[config.mk]
export PLATFORM = ihp-sg13g2
export DESIGN_NAME = store_rmw_unit
export DESIGN_NICKNAME = d
export VERILOG_FILES = /design/src/rtl/cpu_pkg.sv /design/src/rtl/byte_lane_merge.sv /design/src/rtl/store_rmw_unit.sv
export SDC_FILE = /design/constraint.sdc
export NUM_CORES = 1
export LEC_CHECK = 0
export ABC_AREA = 1
export BUFFER_PORTS_ARGS = -buffer_cell sg13g2_buf_2
export CORE_MARGIN = 20
export CORE_UTILIZATION = 25
export CTS_CLUSTER_DIAMETER = 200
export CTS_CLUSTER_SIZE = 8
export DETAILED_ROUTE_END_ITERATION = 7
export GPL_ROUTABILITY_DRIVEN = 0
export PLACE_DENSITY_LB_ADDON = 0.12
export SYNTH_ARGS = -nofsm -noshare
export SYNTH_HDL_FRONTEND = slang
export SYNTH_HIERARCHICAL = 1
export SYNTH_SLANG_ARGS = --single-unit
[constraint.sdc]
create_clock -name clk -period 3.5 [get_ports clk]
set_input_delay 0.7 -clock clk [delete_from_list [all_inputs] [get_ports clk]]
set_output_delay 0.7 -clock clk [all_outputs]
set_load 0.05 [all_outputs]
[src/rtl/cpu_pkg.sv]
`default_nettype none
// ============================================================================
//  Module      : cpu_pkg
//  Description : Shared definitions for the store path: store_ctrl encodings,
//                store engine state enum, read-latency counter width and the
//                request fault check.
//  Revision    : 1.0 - initial release
// ============================================================================
package cpu_pkg;

  // store_ctrl encodings
  localparam logic [1:0] ST_SW  = 2'b00;
  localparam logic [1:0] ST_SH  = 2'b01;
  localparam logic [1:0] ST_SB  = 2'b10;
  localparam logic [1:0] ST_INV = 2'b11;

  // Width of the memory read latency counter (RD_LAT up to 7)
  localparam int LAT_CNT_W = 3;

  typedef enum logic [1:0] {
    IDLE  = 2'd0,
    READ  = 2'd1,
    WRITE = 2'd2,
    DONE  = 2'd3
  } storeState_t;

  // A request is rejected when the encoding is invalid or the access is
  // misaligned for its size (bytes can never be misaligned).
  function automatic logic isStoreFault(input logic [1:0] ctrl,
                                        input logic [1:0] byteOff);
    logic f;
    f = 1'b0;
    if (ctrl == ST_INV)                        f = 1'b1;
    if ((ctrl == ST_SW) && (byteOff != 2'b00)) f = 1'b1;
    if ((ctrl == ST_SH) && byteOff[0])         f = 1'b1;
    return f;
  endfunction

endpackage
`default_nettype wire

[src/rtl/byte_lane_merge.sv]
`default_nettype none
// ============================================================================
//  Module      : byte_lane_merge
//  Description : Combinational little-endian lane merge. Inserts the low
//                byte/half of the store data into the old memory word at the
//                lane selected by the byte offset; all other lanes pass
//                through unchanged.
//  Ports       : oldWord   - word read from memory
//                wdata     - store data (low bits used for sh/sb)
//                storeCtrl - sw/sh/sb/invalid
//                byteOff   - addr[1:0] of the store
//                merged    - word to be written back
//  Revision    : 1.0 - initial release
// ============================================================================
module byte_lane_merge
  import cpu_pkg::*;
(
  input  logic [31:0] oldWord,
  input  logic [31:0] wdata,
  input  logic [1:0]  storeCtrl,
  input  logic [1:0]  byteOff,
  output logic [31:0] merged
);

  always_comb begin
    merged = oldWord;
    case (storeCtrl)
      ST_SW: merged = wdata;
      ST_SH: begin
        if (byteOff[1]) merged[31:16] = wdata[15:0];
        else            merged[15:0]  = wdata[15:0];
      end
      ST_SB: begin
        case (byteOff)
          2'd0:    merged[7:0]   = wdata[7:0];
          2'd1:    merged[15:8]  = wdata[7:0];
          2'd2:    merged[23:16] = wdata[7:0];
          default: merged[31:24] = wdata[7:0];
        endcase
      end
      default: merged = oldWord;
    endcase
  end

endmodule
`default_nettype wire

[src/rtl/store_rmw_unit.sv]
`default_nettype none
// ============================================================================
//  Module      : store_rmw_unit
//  Description : Multicycle store engine. sw writes directly; sh/sb read the
//                target word, merge the new lane(s) and write the whole word
//                back so untouched bytes are preserved. Misaligned or invalid
//                requests complete with fault and never write.
//  Ports       : clk, reset        - clock, async active-high reset
//                start             - request strobe (sampled in IDLE only)
//                store_ctrl        - 00 sw, 01 sh, 10 sb, 11 invalid
//                addr, wdata       - byte address and register data
//                mem_rdata         - memory read data (RD_LAT cycles)
//                mem_addr          - word-aligned memory address
//                mem_wr, mem_wdata - one-cycle write strobe and data
//                busy, done, fault - status to the control FSM
//  Revision    : 1.0 - initial release
// ============================================================================
module store_rmw_unit
  import cpu_pkg::*;
#(
  parameter int RD_LAT = 2,
  parameter int AW     = 32
) (
  input  logic          clk,
  input  logic          reset,
  input  logic          start,
  input  logic [1:0]    store_ctrl,
  input  logic [AW-1:0] addr,
  input  logic [31:0]   wdata,
  input  logic [31:0]   mem_rdata,
  output logic [AW-1:0] mem_addr,
  output logic          mem_wr,
  output logic [31:0]   mem_wdata,
  output logic          busy,
  output logic          done,
  output logic          fault
);

  localparam logic [LAT_CNT_W-1:0] c_LAST_CNT = LAT_CNT_W'(RD_LAT - 1);
  localparam logic [LAT_CNT_W-1:0] c_CNT_ONE  = LAT_CNT_W'(1);

  storeState_t r_state;
  storeState_t w_nextState;

  logic [1:0]           r_ctrl;
  logic [1:0]           r_byteOff;
  logic [31:0]          r_wdata;
  logic [AW-1:0]        r_memAddr;
  // Captured write word: wdata for sw, the merged read word for sh/sb.
  logic [31:0]          r_capWord;
  logic                 r_fault;
  logic [LAT_CNT_W-1:0] r_cnt;

  logic                 w_accept;
  logic                 w_reqFault;
  logic                 w_readDone;
  logic [31:0]          w_merged;

  assign w_accept   = (r_state == IDLE) && start;
  assign w_reqFault = isStoreFault(store_ctrl, addr[1:0]);
  assign w_readDone = (r_cnt == c_LAST_CNT);

  byte_lane_merge u_merge (
    .oldWord   (mem_rdata),
    .wdata     (r_wdata),
    .storeCtrl (r_ctrl),
    .byteOff   (r_byteOff),
    .merged    (w_merged)
  );

  // State register
  always_ff @(posedge clk or posedge reset) begin
    if (reset) r_state <= IDLE;
    else       r_state <= w_nextState;
  end

  // Next-state logic
  always_comb begin
    w_nextState = r_state;
    case (r_state)
      IDLE: begin
        if (start) begin
          if (w_reqFault)               w_nextState = DONE;
          else if (store_ctrl == ST_SW) w_nextState = WRITE;
          else                          w_nextState = READ;
        end
      end
      READ:    if (w_readDone) w_nextState = WRITE;
      WRITE:   w_nextState = DONE;
      DONE:    w_nextState = IDLE;
      default: w_nextState = IDLE;
    endcase
  end

  // Request capture, latency counter and merge capture
  always_ff @(posedge clk or posedge reset) begin
    if (reset) begin
      r_ctrl    <= ST_SW;
      r_byteOff <= 2'b00;
      r_wdata   <= 32'd0;
      r_memAddr <= '0;
      r_capWord <= 32'd0;
      r_fault   <= 1'b0;
      r_cnt     <= '0;
    end else begin
      if (w_accept) begin
        r_ctrl    <= store_ctrl;
        r_byteOff <= addr[1:0];
        r_wdata   <= wdata;
        r_memAddr <= {addr[AW-1:2], 2'b00};
        r_fault   <= w_reqFault;
        r_cnt     <= '0;
        if (store_ctrl == ST_SW) r_capWord <= wdata;
      end else if (r_state == READ) begin
        // mem_addr has been stable for RD_LAT cycles on the edge that
        // leaves READ, so mem_rdata is sampled and merged right then.
        if (w_readDone) r_capWord <= w_merged;
        else            r_cnt     <= r_cnt + c_CNT_ONE;
      end
    end
  end

  // Strobes are decoded from the state so reset removes them immediately.
  assign mem_addr  = r_memAddr;
  assign mem_wdata = r_capWord;
  assign mem_wr    = (r_state == WRITE) && !r_fault;
  assign busy      = (r_state != IDLE);
  assign done      = (r_state == DONE);
  assign fault     = (r_state == DONE) && r_fault;

endmodule
`default_nettype wire

Yosys cells after proc, flatten, opt, wreduce, memory -nomap -nowiden
Index checks and enable logic that the tools add are counted.
{"block": "word_totals", "mem_bits_ro": 0, "latchBits": 0, "word_cells": 63, "ram_bits": 0, "register_bits": 104, "output_inout_bits": 68, "n_memories": 0}
{"block": "op_classes", "mux": 22, "n_mul": 0, "n_eq_ne": 14, "order_cmp": 0, "n_shift": 0, "add_sub_neg": 1, "bitwise": 0, "div": 0, "n_reduce_logical": 18}
{"operator": "two-way mux 32 bit", "count": 4}
{"operator": "case mux 32 bit (3 select lines)", "count": 1}
{"operator": "two-way mux 16 bit", "count": 2}
{"operator": "two-way mux 8 bit", "count": 4}
{"operator": "equality test 2 bit (second input constant)", "count": 5}
{"operator": "two-way mux 3 bit", "count": 3}
{"operator": "equality test 2 x 1 -> 1 bit (second input constant)", "count": 4}
{"operator": "zero test 2 bit", "count": 4}
{"operator": "two-way mux 2 bit", "count": 4}
{"operator": "case mux 2 bit (4 select lines)", "count": 1}
{"operator": "nonzero test 2 bit", "count": 4}
{"operator": "inequality test 2 bit (second input constant)", "count": 3}
{"operator": "logical AND 1 bit", "count": 5}
{"operator": "AND reduction 2 bit", "count": 2}
{"operator": "adder 3 x 1 -> 3 bit (second input constant)", "count": 1}
{"operator": "equality test 3 x 1 -> 1 bit (second input constant)", "count": 1}
{"operator": "two-way mux 1 bit", "count": 3}
{"operator": "AND reduction 3 bit", "count": 1}
{"operator": "OR reduction 3 bit", "count": 1}
{"operator": "inequality test 2 x 1 -> 1 bit (second input constant)", "count": 1}
{"operator": "zero test 1 bit", "count": 1}

Longest topological paths before layout
Gate-level depths: netlist of the first run.
{"block": "depth", "depth_word": 7, "mapped_depth": 11, "mapped_depth_nobuf": 10}

Modules after synthesis
Netlist of the first run, hierarchy kept.
{"module": "store_rmw_unit", "n_inst": 1, "area_per_inst_um2": 8317.2, "cells_each": 477}
{"module": "byte_lane_merge", "n_inst": 1, "area_per_inst_um2": 1434.9, "cells_each": 174}

Worst setup path before layout of the first run
No wires, ideal clock.
{"block": "synth_timing", "path_kind": "flip-flop to output port", "from": "register r_state[1]", "to": "output port mem_wr", "t_arrival_ns": 0.755, "n_path_buf": 0, "setup_slack_ns": 2.045, "t_required_ns": 2.800, "stages_incl_launch_ff": 3, "path_cell_list": "dfrbpq_1 -> inv_1 -> nor3_1"}
{"block": "synth_via", "elab_chain_len": 2}
{"element": "start, declared", "line_no": "store_rmw_unit.sv:42", "source": "storeState_t r_state;"}
{"element": "start signal, assigned", "line_no": "store_rmw_unit.sv:74", "source": "else r_state <= w_nextState;"}
{"element": "equality test 2 bit", "line_no": "store_rmw_unit.sv:126", "source": "assign mem_wr = (r_state == WRITE) && !r_fault;"}
{"element": "logical AND 1 bit", "line_no": "store_rmw_unit.sv:126"}
{"element": "end, declared", "line_no": "store_rmw_unit.sv:32", "source": "output logic mem_wr,"}
Every way passes these cells.

Worst setup path in the final report of the first run
{"block": "layout_timing", "from": "register r_state[0]", "to": "output port busy"}
{"block": "layout_via", "elab_chain_len": 1}
{"element": "nonzero test 2 bit", "line_no": "store_rmw_unit.sv:127", "source": "assign busy = (r_state != IDLE);"}
{"element": "end, declared", "line_no": "store_rmw_unit.sv:34", "source": "output logic busy,"}
Every way passes these cells.

==> out/qor.txt, run 1 <==
count of pins over their slew limit: 0
WP data required: 2.80 ns
setup TNS: 0 ns
Worst-path clk slew: 0.03 ns
WP data arrival: 1.21 ns
Clock Latency Late Sink: 0.30 ns
failing checks: max-fanout violations
worst-path fanout max: 8
Hold Path Class: reg -> reg
final count of hold timing violations: 0
initial core utilization: 25.6%
Slew HR: 84.5%
num rows: 51
number of max-fanout violations in the final report: 1
area of the core: 0.0380 mm²
critical path type: reg -> out
Die X: 238 µm
Worst Skew: 0.00761 ns
Residual DRC: 0
Total Nets Final: 963
Yosys reg bits: 104
Crit. End Element: output port
DR iter-0 viols: 198
Clock Sinks: 104
H-Tree Depth: 4
TritonCTS clock tree: done
# Max-Cap Violations: 0
First-pass DRT Iterations: 4
# setup viols final: 0
Cell variety after synth: 22
n_taps: 0
Worst-Margin Slew: 0.388 ns
period utilization: 54.7%
CTS max path bufs: 2
global route overflow: 0
HPWL after detailed placement: 22200 µm
number of buffers created by CTS: 17
cells after synthesis: 651
Hold Buf Count CTS: 0
Area growth, synth to finish: 24.8%
outcome: finished with violations
pwr/cell area: 489 mW/mm²
most frequent cells in the layout: 209 x nand2_1, 166 x buf_2, 104 x dfrbpq_1
die height: 238 µm
Post-Synthesis Mean Instance Area: 15.0 µm²
initial antenna violation count: 0
synth warn: 4
RSZ-0062 raised after global routing: false
min Tclk post-route: 1.91 ns
vias in the first global route: 5439
Synth Cell Area: 0.00975 mm²
quantity of I/O buffers inserted on ports: 166
DR vias: 4764
register area share after synthesis: 52.2%
post-CTS sizing: 0
full die area: 0.0564 mm²
I/O pins: 169
routed vias/inst: 5.49
Leakage: 1660 nW
Clock Tree Root: buf_8
antenna viol nets, final: 0
postcts setup bufs: 0
commonest non-fill, non-tap cell in the layout: nand2_1
crit start category: flip-flop
WL/cell: 31.1 µm
final wirelength: 27000 µm
worst vdd ir: 4.78 mV
n_diodes: 0
GRT Total Usage: 6.42%
hold_ws: 0.299 ns
Synth Flop Type: dfrbpq_1
first-pass GRT wire length: 39700 µm
share of layout cells above drive strength 1: 23.0%
largest net degree at the start of global routing: 17
fmax: 523 MHz
[cells by family (layout without fill, tap and decap cells)]
family / Yosys count / count (layout) / share of synthesized area, %
other cells: 1 / 2 / 0.0744
buf+inv: 101 / 317 / 7.03
compound gates: 64 / 64 / 6.21
flops: 104 / 104 / 52.2
mux: 32 / 32 / 5.95
simple gates: 349 / 349 / 28.5
[per-stage QoR]
step,instance area [µm²],worst slack (ns),cells,total power (W),utilization (%)
2_1_floorplan,9760,0.804,652,0.00425,-
3_3_place_gp,11400,1.50,843,0.00498,29.9
3_5_place_dp,11400,1.45,843,0.00496,29.9
4_1_cts,12200,1.55,868,0.00604,32.0
5_1_grt,12200,1.48,868,0.00634,32.0
6_report,12200,1.59,868,0.00595,32.0
[registers in the layout, summed over array words and instances, names as in the netlist]
register and count:
r_wdata 32, r_byteOff 2, r_state 2, mem_addr 30
r_ctrl 2, r_fault 1, r_cnt 3, mem_wdata 32
[power breakdown]
part	internal (W)	switching, W
registers	0.00240	0.000254
logic	0.000773	0.00148
clock network	0.000691	0.000356
[worst max-delay path, stage by stage (launching register included)]
cell and delay [ns]:
dfrbpq_1 0.21, nor2_2 0.08, buf_1 0.20, buf_1 0.20
inv_1 0.07, buf_2 0.15
[final timing paths]
path                            cells after the start  slack [ns]                         to               startpoint
worst max-delay path                                5        1.59                       busy   r_state[0]$_DFFE_PP0P_
worst min-delay path                                2        0.30    r_wdata[20]$_DFFE_PP0P_  r_wdata[20]$_DFFE_PP0P_
worst max register to register                      7        1.78    r_wdata[18]$_DFFE_PP0P_   r_state[0]$_DFFE_PP0P_
worst min register to register                      2        0.30    r_wdata[20]$_DFFE_PP0P_  r_wdata[20]$_DFFE_PP0P_
max in group asynchronous                           5        2.00   mem_addr[29]$_DFFE_PP0P_                    reset
min in group asynchronous                           2        0.73  mem_wdata[21]$_DFFE_PP0P_                    reset
[cell usage after synthesis, drive strengths merged, types with 8 or more instances]
master | number | area share [%]
dfrbpq | 104 | 52
mux2 | 32 | 6.0
nand3 | 78 | 7.3
nor3 | 15 | 1.4
buf | 35 | 3.3
nor2b | 16 | 1.5
nand2 | 215 | 16
inv | 66 | 3.8
nor2 | 23 | 1.9
a22oi | 8 | 0.89
a21oi | 8 | 0.86
o21ai | 48 | 4.5
[routing by layer]
metal	GRT usage, %	vias up	routed length (µm)
Metal1	-	2597	-
Metal2	14.1	2123	12900
Metal3	11.8	44	13700
Metal4	0	0	349
Metal5	0	-	0
[area by class of cell]
| class | instances | area [µm²] |
|---|---|---|
| clock buffer | 17 | 749 |
| clock inverter | 8 | 43.5 |
| fill | 2635 | 25900 |
| inverter | 66 | 367 |
| multi-input combinational | 445 | 3960 |
| sequential | 104 | 5090 |
| tie | 2 | 14.5 |
| timing repair buffer | 226 | 1940 |
Power figures use the tool's default switching activity.
==> inputs of run 2 (changes only) <==
clock period = 2 ns   (was 3.5 ns; I/O delays follow)
==> run 2 against run 1 <==
Effect of this change: die area did not move; sequential share of layout area shrank 0.51 points; setup slack lost 1.1 ns; the flow still finishes with violations (max-fanout violations); sequential power up 75%; clock power rose by 78%; highest routed layer unchanged; global-route usage increased by 0.15 points; clock skew fell by 0.0013 ns; largest cell class unchanged.
==> out/qor.txt, run 2 (synthesis results as in run 1) <==
outcome: finished with violations
failing checks: max-fanout violations
commonest non-fill, non-tap cell in the layout: nand2_1
CTS max path bufs: 2
Clock Sinks: 104
DRT Metal2 WL: 13500 µm
H-Tree Depth: 4
post-CTS sizing: 0
routed vias/inst: 5.47
Logic pwr share: 37.9%
count of pins over their slew limit: 0
I/O pins: 169
DR vias: 4799
top routing layer in use: Metal4
Worst-Margin Slew: 0.364 ns
worst vdd ir: 11.2 mV
setup TNS: 0 ns
most frequent cells in the layout: 209 x nand2_1, 172 x buf_2, 104 x dfrbpq_1
full die area: 0.0564 mm²
final instance area: 0.0123 mm²
fmax: 642 MHz
WP data required: 1.60 ns
n_taps: 0
Clock Tree Root: buf_8
DR iter-0 viols: 153
Detail Route Metal3 WL: 13800 µm
CP Cell Sequence: nor2_2 > buf_1 > inv_1 > buf_2
WL/cell: 31.4 µm
n_diodes: 0
Clock Latency Late Sink: 0.30 ns
fillcell total: 2605
First-pass DRT Iterations: 4
Residual DRC: 0
Net Sw Frac: 35.2%
pwr/cell area: 852 mW/mm²
antenna viol nets, final: 0
HPWL after detailed placement: 22700 µm
period utilization: 77.9%
Bufs and invs on worst path: 3
Hold Path Class: in -> reg
Flop pwr share: 44.3%
TritonCTS clock tree: done
Slew HR: 85.5%
number of buffers created by CTS: 17
Clock Power Share: 17.8%
initial antenna violation count: 0
critical path type: reg -> out
postcts setup bufs: 0
Area growth, synth to finish: 26.4%
global route overflow: 0
number of max-fanout violations in the final report: 1
die height: 238 µm
Hold Buf Count CTS: 0
final count of hold timing violations: 0
Leakage: 1660 nW
first-pass GRT wire length: 40100 µm
WL Metal4: 256 µm
# setup viols final: 0
Max stage delay on crit path: 0.22 ns
placed inst area: 0.0115 mm²
num rows: 51
# Max-Cap Violations: 0
Worst Skew: 0.00633 ns
Slowest cell on crit path: dfrbpq_1
GRT Total Usage: 6.57%
Worst-path clk slew: 0.03 ns
vias in the first global route: 5424
share of layout cells above drive strength 1: 24.0%
final wirelength: 27500 µm
largest net degree at the start of global routing: 17
Pint: 0.00681 W
initial core utilization: 25.6%
min Tclk post-route: 1.56 ns
crit start category: flip-flop
RSZ-0062 raised after global routing: false
Total Nets Final: 973
switching power: 0.00369 W
quantity of I/O buffers inserted on ports: 166
worst-path fanout max: 8
WP data arrival: 1.16 ns
cell family with most CP delay: buffers and inverters
area of the core: 0.0380 mm²
Die X: 238 µm
Crit. End Element: output port
==> run 2: changes by cell type in the layout (fill, tap and decap cells not counted), sizes merged <==
cell,delta
buf,+10
==> run 2: power by group through the flow <==
stage | registers [W] | logic (W) | clock network (W)
4_1_cts | 0.00468 | 0.00403 | 0.00192
2_1_floorplan | 0.00548 | 0.00194 | 0
5_1_grt | 0.00476 | 0.00439 | 0.00199
6_report | 0.00465 | 0.00398 | 0.00187
3_3_place_gp | 0.00471 | 0.00404 | 0
3_5_place_dp | 0.00469 | 0.00402 | 0
==> run 2: cell type report <==
type | instances | area, µm² | area share (%)
Clock buffer | 17 | 749 | 6.08
Clock inverter | 8 | 43.5 | 0.353
Inverter | 66 | 368 | 2.99
Multi-Input combinational cell | 445 | 3960 | 32.2
Sequential cell | 104 | 5090 | 41.3
Tie cell | 2 | 14.5 | 0.118
Timing Repair Buffer | 236 | 2090 | 17.0
==> run 2: final timing paths <==
path	from	endpoint	slack, ns	depth (start not counted)
max	r_state[1]$_DFFE_PP0P_	busy	0.44	4
min	addr[27]	mem_addr[27]$_DFFE_PP0P_	0.29	2
max reg2reg	r_state[1]$_DFFE_PP0P_	mem_addr[20]$_DFFE_PP0P_	0.63	5
min reg2reg	mem_wdata[22]$_DFFE_PP0P_	mem_wdata[22]$_DFFE_PP0P_	0.30	2
max in group asynchronous	reset	mem_addr[24]$_DFFE_PP0P_	1.04	5
min in group asynchronous	reset	mem_wdata[22]$_DFFE_PP0P_	0.32	2
==> run 2: stage by stage <==
step	util, %	hold slack (ns)	instances	power, W	setup WS, ns
6_report	32.4	0.287	878	0.0105	0.443
2_1_floorplan	-	0.275	652	0.00742	0.482
3_5_place_dp	30.3	0.292	853	0.00871	0.448
3_3_place_gp	30.3	0.291	853	0.00875	0.482
5_1_grt	32.4	0.247	878	0.0111	0.305
4_1_cts	32.4	0.251	878	0.0106	0.408
==> run 2: metal layers <==
| layer | GRT usage, % | vias to the layer above |
|---|---|---|
| Metal2 | 14.5 | 2159 |
| Metal3 | 11.9 | 28 |
| Metal4 | 0 | 0 |
| Metal5 | 0 | - |
| Metal1 | - | 2612 |
==> inputs of run 3 (changes only) <==
clock period = 1.6 ns   (was 2 ns; I/O delays follow)
==> run 3 against run 2 <==
Effect of this change: the run still ends with max-fanout violations unresolved; worst hold slack got worse by 0.078 ns; cell area increased by 0.10%; flip-flop and latch count unchanged; via count increased by 0.27%; sequential share of layout area about the same; global-route usage decreased by 0.15 points; sequential power increased by 25%; clock power increased by 24%; routed wire length decreased by 1.8%; count of clock-buffer cells in the layout unchanged; final cell count increased by 0.11%; largest cell class unchanged; largest power group unchanged; highest routed layer is now Metal5.
==> out/qor.txt, run 3 (synthesis results as in run 1) <==
postcts setup bufs: 0
failing checks: max-fanout violations
WP data arrival: 1.54 ns
Die X: 238 µm
Multi-input gate area: 0.00396 mm²
global route overflow: 0
DR iter-0 viols: 161
count of pins over their slew limit: 0
# setup viols final: 0
DR vias: 4812
crit start category: flip-flop
WP data required: 1.78 ns
HPWL after detailed placement: 22400 µm
die height: 238 µm
pre-CTS setup slack: 0.259 ns
n_taps: 0
worst vdd ir: 22.7 mV
R2R cell count: 8
full die area: 0.0564 mm²
most used cell, CP: nand2_1
I/O pins: 169
vias in the first global route: 5339
setup TNS: 0 ns
Hold Crit Endpoint: r_wdata[5]$_DFFE_PP0P_
fmax: 737 MHz
period utilization: 84.8%
Leakage: 1660 nW
number of max-fanout violations in the final report: 1
first-pass GRT wire length: 39400 µm
Clock Sinks: 104
final count of hold timing violations: 0
quantity of I/O buffers inserted on ports: 166
Hold Buf Count CTS: 0
Clock Latency Late Sink: 0.30 ns
CP Cell Sequence: nand3_1 > nand2_1 > nand2_1 > nand3_1 > nand2_1 > nand2_1 > nand2_1 > nand2_1
TritonCTS clock tree: done
Hold Path Class: in -> reg
Residual DRC: 0
Slowest cell on crit path: nand3_1
antenna viol nets, final: 0
Total Nets Final: 974
Crit. End Element: flip-flop
Worst-path clk slew: 0.03 ns
GRT Total Usage: 6.42%
pwr/cell area: 1060 mW/mm²
outcome: finished with violations
final setup margin: 0.242 ns
initial core utilization: 25.6%
num rows: 51
commonest non-fill, non-tap cell in the layout: nand2_1
H-Tree Depth: 4
Worst Hold Path Cells: 3
post-CTS sizing: 0
Clock Tree Root: buf_8
initial antenna violation count: 0
largest net degree at the start of global routing: 17
hold_sp: wdata[5]
Tot Pwr: 0.0131 W
worst-path fanout max: 8
number of buffers created by CTS: 17
Worst Skew: 0.00523 ns
n_diodes: 0
setup slack, reg-to-reg: 0.24 ns
Worst-Margin Slew: 0.379 ns
most frequent cells in the layout: 209 x nand2_1, 177 x buf_2, 104 x dfrbpq_1
Max stage delay on crit path: 0.31 ns
reg2reg end: mem_wdata[16]$_DFFE_PP0P_
First-pass DRT Iterations: 4
critical path type: reg -> reg
share of layout cells above drive strength 1: 24.8%
fillcell total: 2608
# Max-Cap Violations: 0
Area growth, synth to finish: 26.5%
R2R Path Start: r_ctrl[0]$_DFFE_PP0P_
Slew HR: 84.9%
RSZ-0062 raised after global routing: false
area of the core: 0.0380 mm²
min Tclk post-route: 1.36 ns
routed vias/inst: 5.47
Seq. cell area: 0.00509 mm²
final wirelength: 27000 µm
CTS max path bufs: 2
WL/cell: 30.8 µm
-- run 3: metrics by stage --
stage	instance area, µm²	std cells	utilization (%)	hold slack (ns)
after global routing	12300	879	32.4	0.177
after global placement	11500	854	30.4	0.292
after detailed placement	11500	854	30.4	0.293
final	12300	879	32.4	0.209
after floorplan	9760	652	-	0.275
after CTS	12300	879	32.4	0.183
-- run 3: cell type report --
class | count | area share [%]
Tie cell | 2 | 0.118
Clock inverter | 8 | 0.353
Clock buffer | 17 | 6.07
Multi-Input combinational cell | 445 | 32.1
Inverter | 66 | 2.99
Timing Repair Buffer | 237 | 17.0
Sequential cell | 104 | 41.3
-- run 3: worst max path at each step --
stage	start	endpoint	slack, ns	cells after the start
6_report	r_ctrl[0]$_DFFE_PP0P_	mem_wdata[16]$_DFFE_PP0P_	0.24	8
5_1_grt	r_byteOff[1]$_DFFE_PP0P_	mem_wdata[17]$_DFFE_PP0P_	0.13	8
4_1_cts	r_ctrl[0]$_DFFE_PP0P_	mem_wdata[30]$_DFFE_PP0P_	0.28	9
3_5_place_dp	store_ctrl[1]	mem_wdata[11]$_DFFE_PP0P_	0.26	8
3_3_place_gp	store_ctrl[1]	mem_wdata[11]$_DFFE_PP0P_	0.25	8
2_1_floorplan	reset	mem_addr[10]$_DFFE_PP0P_	0.16	1
-- run 3: power by group --
group          switching (W)  internal (W)
logic                0.00321       0.00174
registers           0.000553       0.00525
clock network       0.000798       0.00151
-- run 3: worst max-delay path: cells and delay by family (launching register included) --
family | cells | cell delay [ns]
flops | 1 | 0.29
simple gates | 8 | 0.95
-- run 3: per-layer routing --
layer   up-vias  wire length, µm  global-route usage (%)
Metal5        -               21                       0
Metal4        3              336                       0
Metal3       35            13500                    11.6
Metal2     2154            13200                    14.3
Metal1     2620                -                       -
